**config.mk**
```make
export PLATFORM = asap7
export DESIGN_NAME = mac_sequencer
export DESIGN_NICKNAME = d
export VERILOG_FILES = /design/src/rtl/mac_seq_pkg.sv /design/src/rtl/mac_index_counter.sv /design/src/rtl/mac_sequencer.sv
export SDC_FILE = /design/constraint.sdc
export NUM_CORES = 1
export LEC_CHECK = 0
export BUFFER_PORTS_ARGS = -buffer_cell BUFx2_ASAP7_75t_R
export CORE_MARGIN = 1
export CORE_UTILIZATION = 45
export CORNER = TC
export CTS_BUF_LIST = BUFx8_ASAP7_75t_R
export CTS_CLUSTER_SIZE = 25
export DETAILED_ROUTE_END_ITERATION = 12
export PLACE_DENSITY = 0.7
export SLEW_MARGIN = 10
export SYNTH_ARGS = -nofsm -noshare
export SYNTH_HDL_FRONTEND = slang
export SYNTH_SLANG_ARGS = --single-unit
```
**constraint.sdc**
```tcl
# times in ps, capacitances in fF
create_clock -name clock -period 315 [get_ports clock]
set_input_delay 15.75 -clock clock [delete_from_list [all_inputs] [get_ports clock]]
set_output_delay 15.75 -clock clock [all_outputs]
set_load 0.5 [all_outputs]
```
**src/rtl/mac_seq_pkg.sv**
```systemverilog
// Shared definitions for the MAC sequencer: one-hot state encoding
// and latency counter width.
package mac_seq_pkg;

    localparam int STATE_W = 6;

    localparam int I_IDLE   = 0;
    localparam int I_CLEAR  = 1;
    localparam int I_ISSUE  = 2;
    localparam int I_WAIT   = 3;
    localparam int I_ACC    = 4;
    localparam int I_OUTPUT = 5;

    localparam logic [STATE_W-1:0] S_IDLE   = 6'b000001;
    localparam logic [STATE_W-1:0] S_CLEAR  = 6'b000010;
    localparam logic [STATE_W-1:0] S_ISSUE  = 6'b000100;
    localparam logic [STATE_W-1:0] S_WAIT   = 6'b001000;
    localparam logic [STATE_W-1:0] S_ACC    = 6'b010000;
    localparam logic [STATE_W-1:0] S_OUTPUT = 6'b100000;

    // Wide enough for READ_LATENCY up to 7.
    localparam int LAT_W = 3;

endpackage

```
**src/rtl/mac_index_counter.sv**
```systemverilog
// Two-dimensional row-major index counter (b fastest) with clear,
// load and increment; last_o flags the all-ones corner.
module mac_index_counter #(
    parameter int IDX_W = 3
) (
    input  logic             clock,
    input  logic             reset,
    input  logic             clr_i,
    input  logic             load_i,
    input  logic             inc_i,
    input  logic [IDX_W-1:0] a_load_i,
    input  logic [IDX_W-1:0] b_load_i,
    output logic [IDX_W-1:0] a_o,
    output logic [IDX_W-1:0] b_o,
    output logic             last_o
);

    logic [IDX_W-1:0] a_q, a_d;
    logic [IDX_W-1:0] b_q, b_d;

    always_comb begin
        a_d = a_q;
        b_d = b_q;
        if (clr_i) begin
            a_d = '0;
            b_d = '0;
        end else if (load_i) begin
            a_d = a_load_i;
            b_d = b_load_i;
        end else if (inc_i) begin
            b_d = b_q + 1'b1;
            if (&b_q) a_d = a_q + 1'b1;
        end
    end

    always_ff @(posedge clock or posedge reset) begin
        if (reset) begin
            a_q <= '0;
            b_q <= '0;
        end else begin
            a_q <= a_d;
            b_q <= b_d;
        end
    end

    assign a_o    = a_q;
    assign b_o    = b_q;
    assign last_o = (&a_q) & (&b_q);

endmodule

```
**src/rtl/mac_sequencer.sv**
```systemverilog
// Sequencer for an N x N multiply-accumulate engine: clears the MAC,
// sweeps all inputs through the RAM, then hands the sum to a consumer.
module mac_sequencer
    import mac_seq_pkg::*;
#(
    parameter int IDX_W        = 3,
    parameter int READ_LATENCY = 1
) (
    input  logic               clock,
    input  logic               reset,
    input  logic               start,
    input  logic               single,
    input  logic [IDX_W-1:0]   x_sel,
    input  logic [IDX_W-1:0]   y_sel,
    input  logic               abort,
    input  logic               result_ack,
    output logic [IDX_W-1:0]   u,
    output logic [IDX_W-1:0]   v,
    output logic [IDX_W-1:0]   x,
    output logic [IDX_W-1:0]   y,
    output logic [2*IDX_W-1:0] address,
    output logic               read_enable,
    output logic               active_MAC,
    output logic               reset_MAC,
    output logic               result_valid,
    output logic               ready,
    output logic               done
);

    localparam logic [LAT_W-1:0] CNT_INIT =
        LAT_W'(READ_LATENCY > 1 ? READ_LATENCY - 2 : 0);

    logic [STATE_W-1:0] state_q, state_d;
    logic [LAT_W-1:0]   cnt_q, cnt_d;
    logic               single_q;
    logic               go, uv_last, xy_last, uv_inc, xy_inc;
    logic               re_d, act_d, rmac_d, rv_d, rdy_d, done_d;
    logic               re_q, act_q, rmac_q, rv_q, rdy_q, done_q;

    assign go     = state_q[I_IDLE] & start & ~abort;
    assign uv_inc = state_q[I_ACC] & ~abort;
    assign xy_inc = state_q[I_OUTPUT] & result_ack & ~abort
                  & ~single_q & ~xy_last;

    mac_index_counter #(.IDX_W(IDX_W)) u_uv (
        .clock    (clock),
        .reset    (reset),
        .clr_i    (go),
        .load_i   (1'b0),
        .inc_i    (uv_inc),
        .a_load_i ('0),
        .b_load_i ('0),
        .a_o      (u),
        .b_o      (v),
        .last_o   (uv_last)
    );

    mac_index_counter #(.IDX_W(IDX_W)) u_xy (
        .clock    (clock),
        .reset    (reset),
        .clr_i    (1'b0),
        .load_i   (go),
        .inc_i    (xy_inc),
        .a_load_i (single ? x_sel : '0),
        .b_load_i (single ? y_sel : '0),
        .a_o      (x),
        .b_o      (y),
        .last_o   (xy_last)
    );

    always_ff @(posedge clock or posedge reset) begin
        if (reset) begin
            state_q  <= S_IDLE;
            cnt_q    <= '0;
            single_q <= 1'b0;
            re_q     <= 1'b0;
            act_q    <= 1'b0;
            rmac_q   <= 1'b0;
            rv_q     <= 1'b0;
            rdy_q    <= 1'b1;
            done_q   <= 1'b0;
        end else begin
            state_q  <= state_d;
            cnt_q    <= cnt_d;
            if (go) single_q <= single;
            re_q     <= re_d;
            act_q    <= act_d;
            rmac_q   <= rmac_d;
            rv_q     <= rv_d;
            rdy_q    <= rdy_d;
            done_q   <= done_d;
        end
    end

    always_comb begin
        state_d = state_q;
        cnt_d   = cnt_q;
        unique case (1'b1)
            state_q[I_IDLE]:   if (go) state_d = S_CLEAR;
            state_q[I_CLEAR]:  state_d = S_ISSUE;
            state_q[I_ISSUE]: begin
                if (READ_LATENCY == 1) begin
                    state_d = S_ACC;
                end else begin
                    state_d = S_WAIT;
                    cnt_d   = CNT_INIT;
                end
            end
            state_q[I_WAIT]: begin
                if (cnt_q == '0) state_d = S_ACC;
                else             cnt_d   = cnt_q - 1'b1;
            end
            state_q[I_ACC]:    state_d = uv_last ? S_OUTPUT : S_ISSUE;
            state_q[I_OUTPUT]: begin
                if (result_ack)
                    state_d = (single_q | xy_last) ? S_IDLE : S_CLEAR;
            end
            default:           state_d = S_IDLE;
        endcase
        // Abort overrides everything, including a same-cycle ack.
        if (abort) state_d = S_IDLE;
    end

    always_comb begin
        re_d   = state_d[I_ISSUE];
        act_d  = state_d[I_ACC];
        rmac_d = state_d[I_CLEAR];
        rv_d   = state_d[I_OUTPUT];
        rdy_d  = state_d[I_IDLE];
        done_d = state_q[I_OUTPUT] & result_ack & ~abort
               & (single_q | xy_last);
    end

    assign address      = {u, v};
    assign read_enable  = re_q;
    assign active_MAC   = act_q;
    assign reset_MAC    = rmac_q;
    assign result_valid = rv_q;
    assign ready        = rdy_q;
    assign done         = done_q;

endmodule

```
==> results.sh, run 1 <==
export IMPL_status="complete, no violations"
export IMPL_detailed_place_hpwl_um=283
export IMPL_achievable_frequency_mhz=4360
export IMPL_timing_hold_worst_endpoint="single_q$_DFFE_PP0P_"
export IMPL_yosys_top_cells_area="DFFASRHQNx1_ASAP7_75t_R, INVx1_ASAP7_75t_R, AND3x1_ASAP7_75t_R, OR3x1_ASAP7_75t_R, AO21x1_ASAP7_75t_R"
export IMPL_intPower_uw=115
export IMPL_maxCapViolations=0
export IMPL_worst_hold_path_depth=2
export IMPL_most_frequent_cells_in_the_layout="BUFx2_ASAP7_75t_R, INVx1_ASAP7_75t_R, DFFASRHQNx1_ASAP7_75t_R, TIEHIx1_ASAP7_75t_R, AND3x1_ASAP7_75t_R"
export IMPL_synth_cell_type_count=27
export IMPL_wl_m2_um=131
export IMPL_timing_critical_path_cells="OR5x1, OR3x1, NAND2x1, OA211x2"
export IMPL_route_m4_wl_um=39
export IMPL_post_synth_cell_area_avg_um2=0.137
export IMPL_worst_setup_end_kind="register"
export IMPL_floorplan_die_width_um=8.34
export IMPL_setup_slack_ps=85.4
export IMPL_routed_wire_length_per_instance_um=1.52
export IMPL_powerDensity_nw_per_um2=7160
export IMPL_detailroute_wirelength_m3_um=176
export IMPL_share_of_cells_above_drive_strength_1_pct=34.0
export IMPL_floorplan_io_pins=36
export IMPL_first_global_vias=1357
export IMPL_timing_critical_path_required_ps=345
export IMPL_synth_top_cell_by_area="DFFASRHQNx1_ASAP7_75t_R"
export IMPL_unrepaired_setup_endpoints_after_global_routing="no"
export IMPL_design_die_area_um2=69.6
export IMPL_timing_worst_slew_pin_value_ps=125
export IMPL_drt_pass1_iterations=2
export IMPL_worstReg2RegStart="u_uv.b_o[1]$_DFFE_PP0P_"
export IMPL_wirelength_um=361
export IMPL_slowest_library_cell_on_the_worst_path="DFFASRHQNx1_ASAP7_75t_R"
export IMPL_placement_rows=23
export IMPL_place_port_buffers=35
export IMPL_clock_tree_from_tritoncts="built"
export IMPL_combinationalPowerShare_pct=21.1
export IMPL_global_route_usage_over_all_layers_pct=6.58
export IMPL_dr_first_iter_drc_count=14
export IMPL_cts_root_buffer="BUFx8_ASAP7_75t_R"
export IMPL_worst_ir_drop_vdd_uv=2590
export IMPL_drc=0
export IMPL_ys_warn_count=1
export IMPL_timing_reg2reg_setup_slack_ps=85
export IMPL_critPathKind="reg2reg"
export IMPL_holdCritStartpoint="single"
export IMPL_pwr_share_seq_pct=42.2
export IMPL_r2r_cells=4
export IMPL_antenna_cells=0
export IMPL_static_leakage_power_nw=16.4
export IMPL_relative_slew_slack_pct=61.0
export IMPL_fin_crit_sh_pct=72.9
export IMPL_total_switching_power_uw=52.2
export IMPL_clock_sinks=23
export IMPL_final_common_cell="BUFx2_ASAP7_75t_R"
export IMPL_initial_utilization_pct=46.5
export IMPL_yosysSeqAreaShare_pct=48.2
export IMPL_cts_made_buffers=3
export IMPL_finalWeightedCongestion=0.484
export IMPL_fin_util_pct=60.0
export IMPL_switching_share_pct=31.2
export IMPL_synth_seq_cells=23
export IMPL_post_place_ws_ps=84.9
export IMPL_via_count=1386
export IMPL_h_tree_depth=1
export IMPL_final_period_minus_worst_setup_slack_ps=230
export IMPL_clock_tree_buffer_depth=2
export IMPL_synth_top_area_share_pct=48.2
export IMPL_fp_dieH_um=8.34
export IMPL_insertion_delay_ps=45
export IMPL_finalSetupViolations=0
export IMPL_cell_count_after_synthesis=132
export IMPL_critical_path_arrival_ps=259
export IMPL_hold_class="in2reg"
export IMPL_core_region_area_um2=38.9
export IMPL_grt_pass1_wl_um=584
export IMPL_final_count_of_pins_violating_max_slew=0
export IMPL_skew_ps=1.85
export IMPL_power_share_clock_pct=36.7
export IMPL_maximum_cell_stage_delay_along_the_critical_path_ps=74
export IMPL_cts_clk_slew_worst_paths_ps=17
export IMPL_drt_vias_per_instance=5.85
export IMPL_grt_max_degree=16
export IMPL_path_max_fanout=5
export IMPL_hold_violations=0
export IMPL_net_count_final=204
export IMPL_nFillCells=213
export IMPL_post_cts_resize_count=0
export IMPL_startpoint_type="register"
export IMPL_area_growth_syn_to_layout_pct=28.9
export IMPL_grt_ovfl_total=0
export IMPL_setup_tns_final_ps=0
export IMPL_drt_antenna_violating_nets=0
export IMPL_r2r_end="u_uv.a_o[2]$_DFFE_PP0P_"
export IMPL_post_synth_instance_area_um2=18.1
[power groups by stage]
stage                     combinational, mW  clock [mW]  sequential, mW
final                                0.0353      0.0613          0.0705
after global routing                 0.0374      0.0644          0.0709
after CTS                            0.0354      0.0622          0.0705
after detailed placement             0.0343           0          0.0719
after global placement               0.0340           0          0.0718
after floorplan                      0.0241           0          0.0710
[routing by layer]
| metal | track usage (%) | vias up | share of wire (%) |
|---|---|---|---|
| M1 | - | 531 | - |
| M2 | 13.5 | 753 | 36 |
| M3 | 13.5 | 81 | 49 |
| M4 | 2.60 | 21 | 11 |
| M5 | 2.60 | 0 | 3.9 |
| M6 | 0 | 0 | 0 |
| M7 | 0 | - | 0 |
[sequential cells by signal (all words and copies together) (netlist names)]
name,cells
u_xy.a_o,3
u_xy.b_o,3
u_uv.b_o,3
done,1
state_q,5
result_valid,1
u_uv.a_o,3
cnt_q,3
single_q,1
[stage by stage]
stage / power, mW / instance area, um^2 / hold slack (ps) / cells
3_3_place_gp: 0.106 / 22.4 / 39.4 / 228
5_1_grt: 0.173 / 23.3 / 0.754 / 237
4_1_cts: 0.168 / 23.3 / 1.04 / 237
3_5_place_dp: 0.106 / 22.4 / 39.6 / 228
2_1_floorplan: 0.0951 / 19.1 / 17.4 / 154
6_report: 0.167 / 23.3 / 0.481 / 237
[area by class of cell]
| type | instances | area, um^2 | share of cell area, % |
|---|---|---|---|
| clock buffers | 3 | 0.525 | 2.25 |
| clock inverters | 1 | 0.0583 | 0.250 |
| inverters | 25 | 1.09 | 4.69 |
| multi-input cells | 75 | 7.58 | 32.5 |
| flip-flops and latches | 23 | 8.72 | 37.4 |
| well taps | 46 | 1.34 | 5.75 |
| tie cells | 23 | 1.01 | 4.31 |
| repair buffers | 41 | 3.00 | 12.9 |
[logic make-up (layout without fill, tap and decap cells)]
kind of cell | count (synthesis) | count (layout) | share of synthesized area, %
and+or+nand+nor | 49 | 49 | 25.9
buffers and inverters | 33 | 70 | 9.67
AOI/OAI and AO/OA | 25 | 25 | 15.1
DFF | 23 | 23 | 48.2
other | 1 | 23 | 0.242
xor gates and xnor gates | 1 | 1 | 0.886
[worst max-delay path by stage]
stage	from	end	slack, ps
2_1_floorplan	u_uv.b_o[1]$_DFFE_PP0P_	u_uv.a_o[2]$_DFFE_PP0P_	96
3_3_place_gp	u_uv.b_o[1]$_DFFE_PP0P_	u_uv.a_o[2]$_DFFE_PP0P_	91
3_5_place_dp	u_uv.b_o[1]$_DFFE_PP0P_	u_uv.a_o[2]$_DFFE_PP0P_	85
4_1_cts	u_uv.b_o[1]$_DFFE_PP0P_	u_uv.a_o[2]$_DFFE_PP0P_	86
5_1_grt	u_xy.b_o[0]$_DFFE_PP0P_	u_xy.b_o[0]$_DFFE_PP0P_	81
6_report	u_uv.b_o[1]$_DFFE_PP0P_	u_uv.a_o[2]$_DFFE_PP0P_	85
[what timing repair did]
item / CTS / global route
hold buffers: 5 / 0
endpoints found under the hold margin: 16 / 0
setup buffers: 0 / 0
[critical path: cells and delay by family (launching register included)]
kind               cells  cell delay, ps
and+or+nand+nor        3             111
DFF                    1              74
AOI/OAI and AO/OA      1              29
[Yosys cell counts]
cell type / n
NOR2x1_ASAP7_75t_R: 1
TIEHIx1_ASAP7_75t_R: 1
AOI22x1_ASAP7_75t_R: 1
BUFx6f_ASAP7_75t_R: 1
OR5x2_ASAP7_75t_R: 1
INVx1_ASAP7_75t_R: 25
DFFASRHQNx1_ASAP7_75t_R: 23
XNOR2x2_ASAP7_75t_R: 1
AND3x1_ASAP7_75t_R: 11
NAND2x1_ASAP7_75t_R: 8
OR3x1_ASAP7_75t_R: 9
OR5x1_ASAP7_75t_R: 2
AO21x1_ASAP7_75t_R: 8
AND2x2_ASAP7_75t_R: 6
NOR3x1_ASAP7_75t_R: 1
OAI21x1_ASAP7_75t_R: 3
BUFx2_ASAP7_75t_R: 7
OA211x2_ASAP7_75t_R: 2
AO32x1_ASAP7_75t_R: 2
AND4x1_ASAP7_75t_R: 3
AND3x2_ASAP7_75t_R: 1
NAND3x1_ASAP7_75t_R: 2
AOI211x1_ASAP7_75t_R: 2
AOI21x1_ASAP7_75t_R: 1
OR2x2_ASAP7_75t_R: 3
OR4x1_ASAP7_75t_R: 1
OA21x2_ASAP7_75t_R: 6
(Power assumes the default switching activity.)
==> run 2, diff against run 1 <==
- ABC_AREA: default -> 1
- PLACE_DENSITY: 0.7 -> 0.72
- clock period: 315 -> 200 ps (I/O delays scaled with it)
==> run 2 against run 1 <==
  * The flow now finishes with violations (setup timing)
  * Critical path depth grew 1
  * Routed wire length grew 13%
  * Non-clock buffer count grew 31
  * Largest cell class is now multi-input combinational cells
  * Highest routed layer unchanged
==> results.sh, run 2 <==
export IMPL_status="finished, violations left"
export IMPL_violated_checks="setup timing"
export IMPL_grt_ovfl_total=0
export IMPL_antenna_cells=0
export IMPL_final_count_of_pins_violating_max_slew=0
export IMPL_parity_gate_share_of_the_synthesized_area_counting_xor_and_xnor_cells_pct=3.06
export IMPL_powerDensity_nw_per_um2=17300
export IMPL_startpoint_type="register"
export IMPL_synth_fa_ha_area_share_pct=0
export IMPL_final_period_minus_worst_setup_slack_ps=210
export IMPL_post_synth_most_frequent_cells="DFFASRHQNx1_ASAP7_75t_R, INVx1_ASAP7_75t_R, NAND2x1_ASAP7_75t_R"
export IMPL_path_max_fanout=6
export IMPL_maxCapViolations=0
export IMPL_fp_dieH_um=8.83
export IMPL_combinationalPowerShare_pct=51.4
export IMPL_cell_count_after_synthesis=150
export IMPL_place_port_buffers=35
export IMPL_insertion_delay_ps=46
export IMPL_regMostFlops="state_q"
export IMPL_timing_critical_path_required_ps=229
export IMPL_setup_slack_ps=-10.4
export IMPL_power_share_clock_pct=19.3
export IMPL_dr_first_iter_drc_count=7
export IMPL_achievable_frequency_mhz=4750
export IMPL_total_switching_power_uw=189
export IMPL_drt_antenna_violating_nets=0
export IMPL_ys_flop_type="DFFASRHQNx1_ASAP7_75t_R"
export IMPL_global_route_usage_over_all_layers_pct=6.73
export IMPL_floorplan_die_width_um=8.83
export IMPL_timing_critical_path_cells="NOR3x2, INVx4, OAI21x1, NOR2x1, AO21x2"
export IMPL_post_dp_cell_area_um2=27.5
export IMPL_cts_root_buffer="BUFx8_ASAP7_75t_R"
export IMPL_slowest_library_cell_on_the_worst_path="DFFASRHQNx1_ASAP7_75t_R"
export IMPL_net_count_final=252
export IMPL_detailroute_wirelength_m3_um=216
export IMPL_design_die_area_um2=77.9
export IMPL_holdWs_ps=1.69
export IMPL_critical_path_arrival_ps=239
export IMPL_initial_utilization_pct=47.9
export IMPL_yosys_top_cells_area="DFFASRHQNx1_ASAP7_75t_R, OAI21x1_ASAP7_75t_R, NAND2x1_ASAP7_75t_R, INVx1_ASAP7_75t_R, NOR2x1_ASAP7_75t_R"
export IMPL_detailed_place_hpwl_um=344
export IMPL_finalWeightedCongestion=0.519
export IMPL_most_frequent_cells_in_the_layout="BUFx2_ASAP7_75t_R, BUFx3_ASAP7_75t_R, DFFASRHQNx1_ASAP7_75t_R, TIEHIx1_ASAP7_75t_R, INVx1_ASAP7_75t_R"
export IMPL_first_global_vias=1585
export IMPL_timing_worst_slew_pin_value_ps=101
export IMPL_pwr_share_seq_pct=29.3
export IMPL_switching_share_pct=37.6
export IMPL_clock_tree_from_tritoncts="built"
export IMPL_cts_clk_slew_worst_paths_ps=17
export IMPL_route_m4_wl_um=34
export IMPL_final_common_cell="BUFx2_ASAP7_75t_R"
export IMPL_grt_pass1_wl_um=666
export IMPL_maximum_cell_stage_delay_along_the_critical_path_ps=71
export IMPL_cts_made_buffers=3
export IMPL_h_tree_depth=1
export IMPL_clock_sinks=23
export IMPL_wirelength_um=409
export IMPL_relative_slew_slack_pct=68.5
export IMPL_critPathKind="reg2reg"
export IMPL_worst_ir_drop_vdd_uv=4020
export IMPL_post_synth_instance_area_um2=21.0
export IMPL_synthSimpleGateAreaFrac_pct=24.7
export IMPL_post_synth_cell_area_avg_um2=0.140
export IMPL_intPower_uw=314
export IMPL_skew_ps=2.43
export IMPL_static_leakage_power_nw=23.1
export IMPL_finalSetupViolations=10
export IMPL_synth_seq_cells=23
export IMPL_synth_comb_area_leader="simple AND/OR/NAND/NOR gates"
export IMPL_synth_top_area_share_pct=41.6
export IMPL_final_cells=287
export IMPL_synth_async_sr_flop_share_pct=100
export IMPL_via_count=1572
export IMPL_grt_max_degree=14
export IMPL_clock_tree_buffer_depth=2
export IMPL_largest_register_ff_count=5
export IMPL_routed_wire_length_per_instance_um=1.43
export IMPL_drc=0
export IMPL_floorplan_io_pins=36
export IMPL_worst_setup_end_kind="register"
export IMPL_share_of_cells_above_drive_strength_1_pct=46.4
export IMPL_hold_violations=0
export IMPL_area_growth_syn_to_layout_pct=38.7
export IMPL_drt_vias_per_instance=5.48
export IMPL_hold_class="in2reg"
export IMPL_fin_crit_sh_pct=105
export IMPL_yosysSeqAreaShare_pct=41.6
export IMPL_ys_warn_count=1
export IMPL_final_cell_area_um2=29.1
export IMPL_unrepaired_setup_endpoints_after_global_routing="yes"
export IMPL_count_of_placed_standard_cells_including_taps=274
export IMPL_synth_compound_gate_area_share_pct=19.0
export IMPL_synth_cell_type_count=28
export IMPL_drt_pass1_iterations=2
export IMPL_core_region_area_um2=43.7
export IMPL_placement_rows=24
export IMPL_post_place_ws_ps=-11.5
export IMPL_wl_m2_um=139
export IMPL_highest_signal_layer="M5"
export IMPL_synth_top_cell_by_area="DFFASRHQNx1_ASAP7_75t_R"
-- run 2: through the flow --
stage | setup TNS [ps] | utilization, % | power, mW
finish | -64.1 | 66.5 | 0.503
global route | -123 | 66.5 | 0.521
CTS | -57.5 | 65.9 | 0.498
detailed placement | -64.7 | 62.9 | 0.392
global placement | -28.0 | 62.9 | 0.387
floorplan | -69.8 | - | 0.310
-- run 2: cell type report --
cell class,count,area [um^2]
Inverter,29,1.46
Clock buffer,3,0.525
Clock inverter,1,0.0583
Sequential cell,23,8.72
Fill cell,230,14.7
Tie cell,23,1.01
Tap cell,48,1.40
Multi-Input combinational cell,88,9.99
Timing Repair Buffer,72,5.93
-- run 2: power by group through the flow --
stage | registers (mW) | clock network [mW] | logic, mW
2_1_floorplan | 0.157 | 0 | 0.154
3_3_place_gp | 0.150 | 0 | 0.238
3_5_place_dp | 0.150 | 0 | 0.242
4_1_cts | 0.148 | 0.0975 | 0.253
5_1_grt | 0.149 | 0.102 | 0.271
6_report | 0.147 | 0.0971 | 0.259
-- run 2: worst paths after layout --
kind	startpoint	end	slack, ps	cells past startpoint
min in group asynchronous	reset	cnt_q[1]$_DFFE_PP0P_	2	3
max	state_q[0]$_DFF_PP1_	u_uv.a_o[2]$_DFFE_PP0P_	-10	5
min	y_sel[1]	u_xy.b_o[1]$_DFFE_PP0P_	2	4
max in group asynchronous	reset	u_xy.a_o[2]$_DFFE_PP0P_	125	4
min reg2reg	cnt_q[2]$_DFFE_PP0P_	cnt_q[2]$_DFFE_PP0P_	59	1
max reg2reg	state_q[0]$_DFF_PP1_	u_uv.a_o[2]$_DFFE_PP0P_	-10	5
-- run 2: timing repair --
action	CTS	global route
resized for setup	5	4
setup buffers	1	1
gates cloned	0	0
endpoints found under the hold margin	17	0
pin swaps	1	1
hold buffers	7	0
setup endpoints to repair	11	14
-- run 2: cells by family (layout without fill, tap and decap cells) --
kind of cell / after synthesis / in the layout
xor gates and xnor gates: 4 / 4
other: 1 / 23
buffers and inverters: 38 / 105
AOI/OAI and AO/OA: 34 / 34
and+or+nand+nor: 50 / 50
DFF: 23 / 23
-- run 2: layer usage --
layer  vias to the layer above  global-route usage, %
M1                         617                      -
M2                         848                   12.9
M3                          86                   14.8
M4                          21                   1.97
M5                           0                   2.95
M6                           0                      0
M7                           -                      0
-- run 2: worst max-delay path, delay by kind of cell (launching register included) --
family,cells,cell delay [ps]
compound gates,2,50
flops,1,71
buf+inv,1,20
simple gates,2,50
==> run 3, diff against run 2 <==
- CORE_UTILIZATION: 45 -> 49
- CTS_BUF_LIST: BUFx8_ASAP7_75t_R -> BUFx16f_ASAP7_75t_R
- PLACE_DENSITY: 0.72 -> 0.77
==> run 3 against run 2 <==
  * The flow still finishes with violations (setup timing)
  * Combinational power is 7.7% lower
  * Total power is 8.1% higher
  * Critical endpoint is now u_xy.a_o[0]$_DFFE_PP0P_
  * Highest routed layer unchanged
  * Count of clock-buffer cells in the layout unchanged
==> results.sh, run 3 (synthesized netlist as in run 2, its figures left out) <==
export IMPL_cts_clk_slew_worst_paths_ps=12
export IMPL_floorplan_die_width_um=8.54
export IMPL_routed_wire_length_per_instance_um=1.40
export IMPL_global_route_usage_over_all_layers_pct=7.33
export IMPL_startpoint_type="register"
export IMPL_maxCapViolations=0
export IMPL_timing_critical_path_max_delay_family="flip-flops"
export IMPL_holdCritStartpoint="result_ack"
export IMPL_achievable_frequency_mhz=4730
export IMPL_grt_pass1_wl_um=658
export IMPL_final_count_of_pins_violating_max_slew=0
export IMPL_dr_first_iter_drc_count=25
export IMPL_unrepaired_setup_endpoints_after_global_routing="yes"
export IMPL_clock_sinks=23
export IMPL_post_dp_cell_area_um2=27.2
export IMPL_status="finished, violations left"
export IMPL_maximum_cell_stage_delay_along_the_critical_path_ps=72
export IMPL_detailed_place_hpwl_um=330
export IMPL_place_port_buffers=35
export IMPL_finalSetupViolations=4
export IMPL_timing_hold_worst_endpoint="result_valid$_DFF_PP0_"
export IMPL_worstSetupStartpoint="state_q[0]$_DFF_PP1_"
export IMPL_p_total_uw=544
export IMPL_drt_antenna_violating_nets=0
export IMPL_grt_max_degree=14
export IMPL_timing_worst_slew_pin_value_ps=63.5
export IMPL_hold_violations=0
export IMPL_placement_rows=23
export IMPL_wirelength_um=392
export IMPL_clock_tree_buffer_depth=2
export IMPL_floorplan_io_pins=36
export IMPL_drt_pass1_iterations=2
export IMPL_finalWeightedCongestion=0.507
export IMPL_final_common_cell="BUFx2_ASAP7_75t_R"
export IMPL_fin_crit_sh_pct=106
export IMPL_worst_ir_drop_vdd_uv=6600
export IMPL_first_global_vias=1592
export IMPL_violated_checks="setup timing"
export IMPL_h_tree_depth=1
export IMPL_drc=0
export IMPL_worst_hold_path_depth=3
export IMPL_powerDensity_nw_per_um2=18900
export IMPL_skew_ps=2.17
export IMPL_via_count=1518
export IMPL_r2r_cells=5
export IMPL_critPathKind="reg2reg"
export IMPL_worst_setup_end_kind="register"
export IMPL_share_of_cells_above_drive_strength_1_pct=43.6
export IMPL_largest_register_ff_count=5
export IMPL_net_count_final=247
export IMPL_timing_reg2reg_setup_slack_ps=-12
export IMPL_final_period_minus_worst_setup_slack_ps=212
export IMPL_setup_slack_ps=-11.5
export IMPL_fp_dieH_um=8.54
export IMPL_timing_critical_path_cells="NOR3x2, BUFx6f, AO31x2, NAND2x1, NAND2x2"
export IMPL_initial_utilization_pct=52.1
export IMPL_core_region_area_um2=40.2
export IMPL_cts_made_buffers=3
export IMPL_antenna_cells=0
export IMPL_slowest_library_cell_on_the_worst_path="DFFASRHQNx1_ASAP7_75t_R"
export IMPL_nFillCells=223
export IMPL_insertion_delay_ps=37
export IMPL_area_growth_syn_to_layout_pct=37.3
export IMPL_relative_slew_slack_pct=80.1
export IMPL_clock_tree_from_tritoncts="built"
export IMPL_holdWs_ps=2.46
export IMPL_critical_path_arrival_ps=230
export IMPL_cp_buffers_inverters=1
export IMPL_r2r_end="u_xy.a_o[0]$_DFFE_PP0P_"
export IMPL_most_frequent_cells_in_the_layout="BUFx2_ASAP7_75t_R, BUFx3_ASAP7_75t_R, DFFASRHQNx1_ASAP7_75t_R, TIEHIx1_ASAP7_75t_R, INVx1_ASAP7_75t_R"
export IMPL_final_cell_area_um2=28.8
export IMPL_static_leakage_power_nw=23.0
export IMPL_cts_root_buffer="BUFx16f_ASAP7_75t_R"
export IMPL_grt_ovfl_total=0
export IMPL_worstReg2RegStart="state_q[0]$_DFF_PP1_"
export IMPL_path_max_fanout=6
export IMPL_hold_class="in2reg"
export IMPL_regMostFlops="state_q"
export IMPL_drt_vias_per_instance=5.42
export IMPL_design_die_area_um2=72.9
export IMPL_timing_critical_path_required_ps=219
==> run 3: cell count changes in the layout (fill, tap and decap cells not counted), sizes merged <==
cell / before / now
BUF: 75 / 70
==> run 3: cell type report <==
type	count	area, um^2	share of cell area, %
Tap cell	46	1.34	4.66
Inverter	29	1.43	4.96
Clock inverter	1	0.0583	0.203
Timing Repair Buffer	67	5.41	18.8
Tie cell	23	1.01	3.49
Multi-Input combinational cell	88	9.87	34.3
Clock buffer	3	0.962	3.34
Sequential cell	23	8.72	30.3
==> run 3: where the power goes <==
group          switching [mW]  internal [mW]
Combinational           0.119          0.120
Clock                  0.0520          0.105
Sequential             0.0184          0.129
Total                   0.189          0.355
==> run 3: tightest hold or removal path: cells and delay by family <==
family	cells	cell delay (ps)
AOI/OAI and AO/OA	1	8
buffers and inverters	1	17
and+or+nand+nor	1	17
==> run 3: how the worst max path moves through the flow <==
| stage | end | slack (ps) | depth (start not counted) |
|---|---|---|---|
| after floorplan | u_xy.a_o[0]$_DFFE_PP0P_ | -11 | 6 |
| after global placement | u_xy.a_o[1]$_DFFE_PP0P_ | -7 | 5 |
| after detailed placement | u_xy.a_o[1]$_DFFE_PP0P_ | -12 | 5 |
| after CTS | u_xy.a_o[1]$_DFFE_PP0P_ | -11 | 5 |
| after global routing | u_xy.a_o[0]$_DFFE_PP0P_ | -18 | 5 |
| final | u_xy.a_o[0]$_DFFE_PP0P_ | -12 | 5 |
==> run 3: per-stage QoR <==
step	utilization [%]	setup slack [ps]	std cells	TNS, ps
3_3_place_gp	67.6	-7.03	270	-35.6
6_report	71.6	-11.5	280	-38.8
4_1_cts	71.3	-11.2	279	-39.9
3_5_place_dp	67.6	-11.6	270	-72.9
2_1_floorplan	-	-10.5	172	-69.8
5_1_grt	71.6	-17.9	280	-86.4
==> run 3: routing by layer <==
layer,share of wire [%],track usage [%],wire length (um),vias to the layer above
M7,0,0,0,-
M6,0,0,0,0
M5,4.3,2.73,17,0
M4,8.4,2.60,33,20
M3,55,16.8,217,70
M2,32,13.4,124,821
M1,-,-,-,607
==> run 3: timing repair <==
item / 4_1_cts / 5_1_grt
hold endpoints to repair: 13 / 0
endpoints found under the setup margin: 7 / 10
setup buffers: 1 / 2
resized for setup: 2 / 1
hold buffers: 4 / 0
pin swaps: 3 / 4
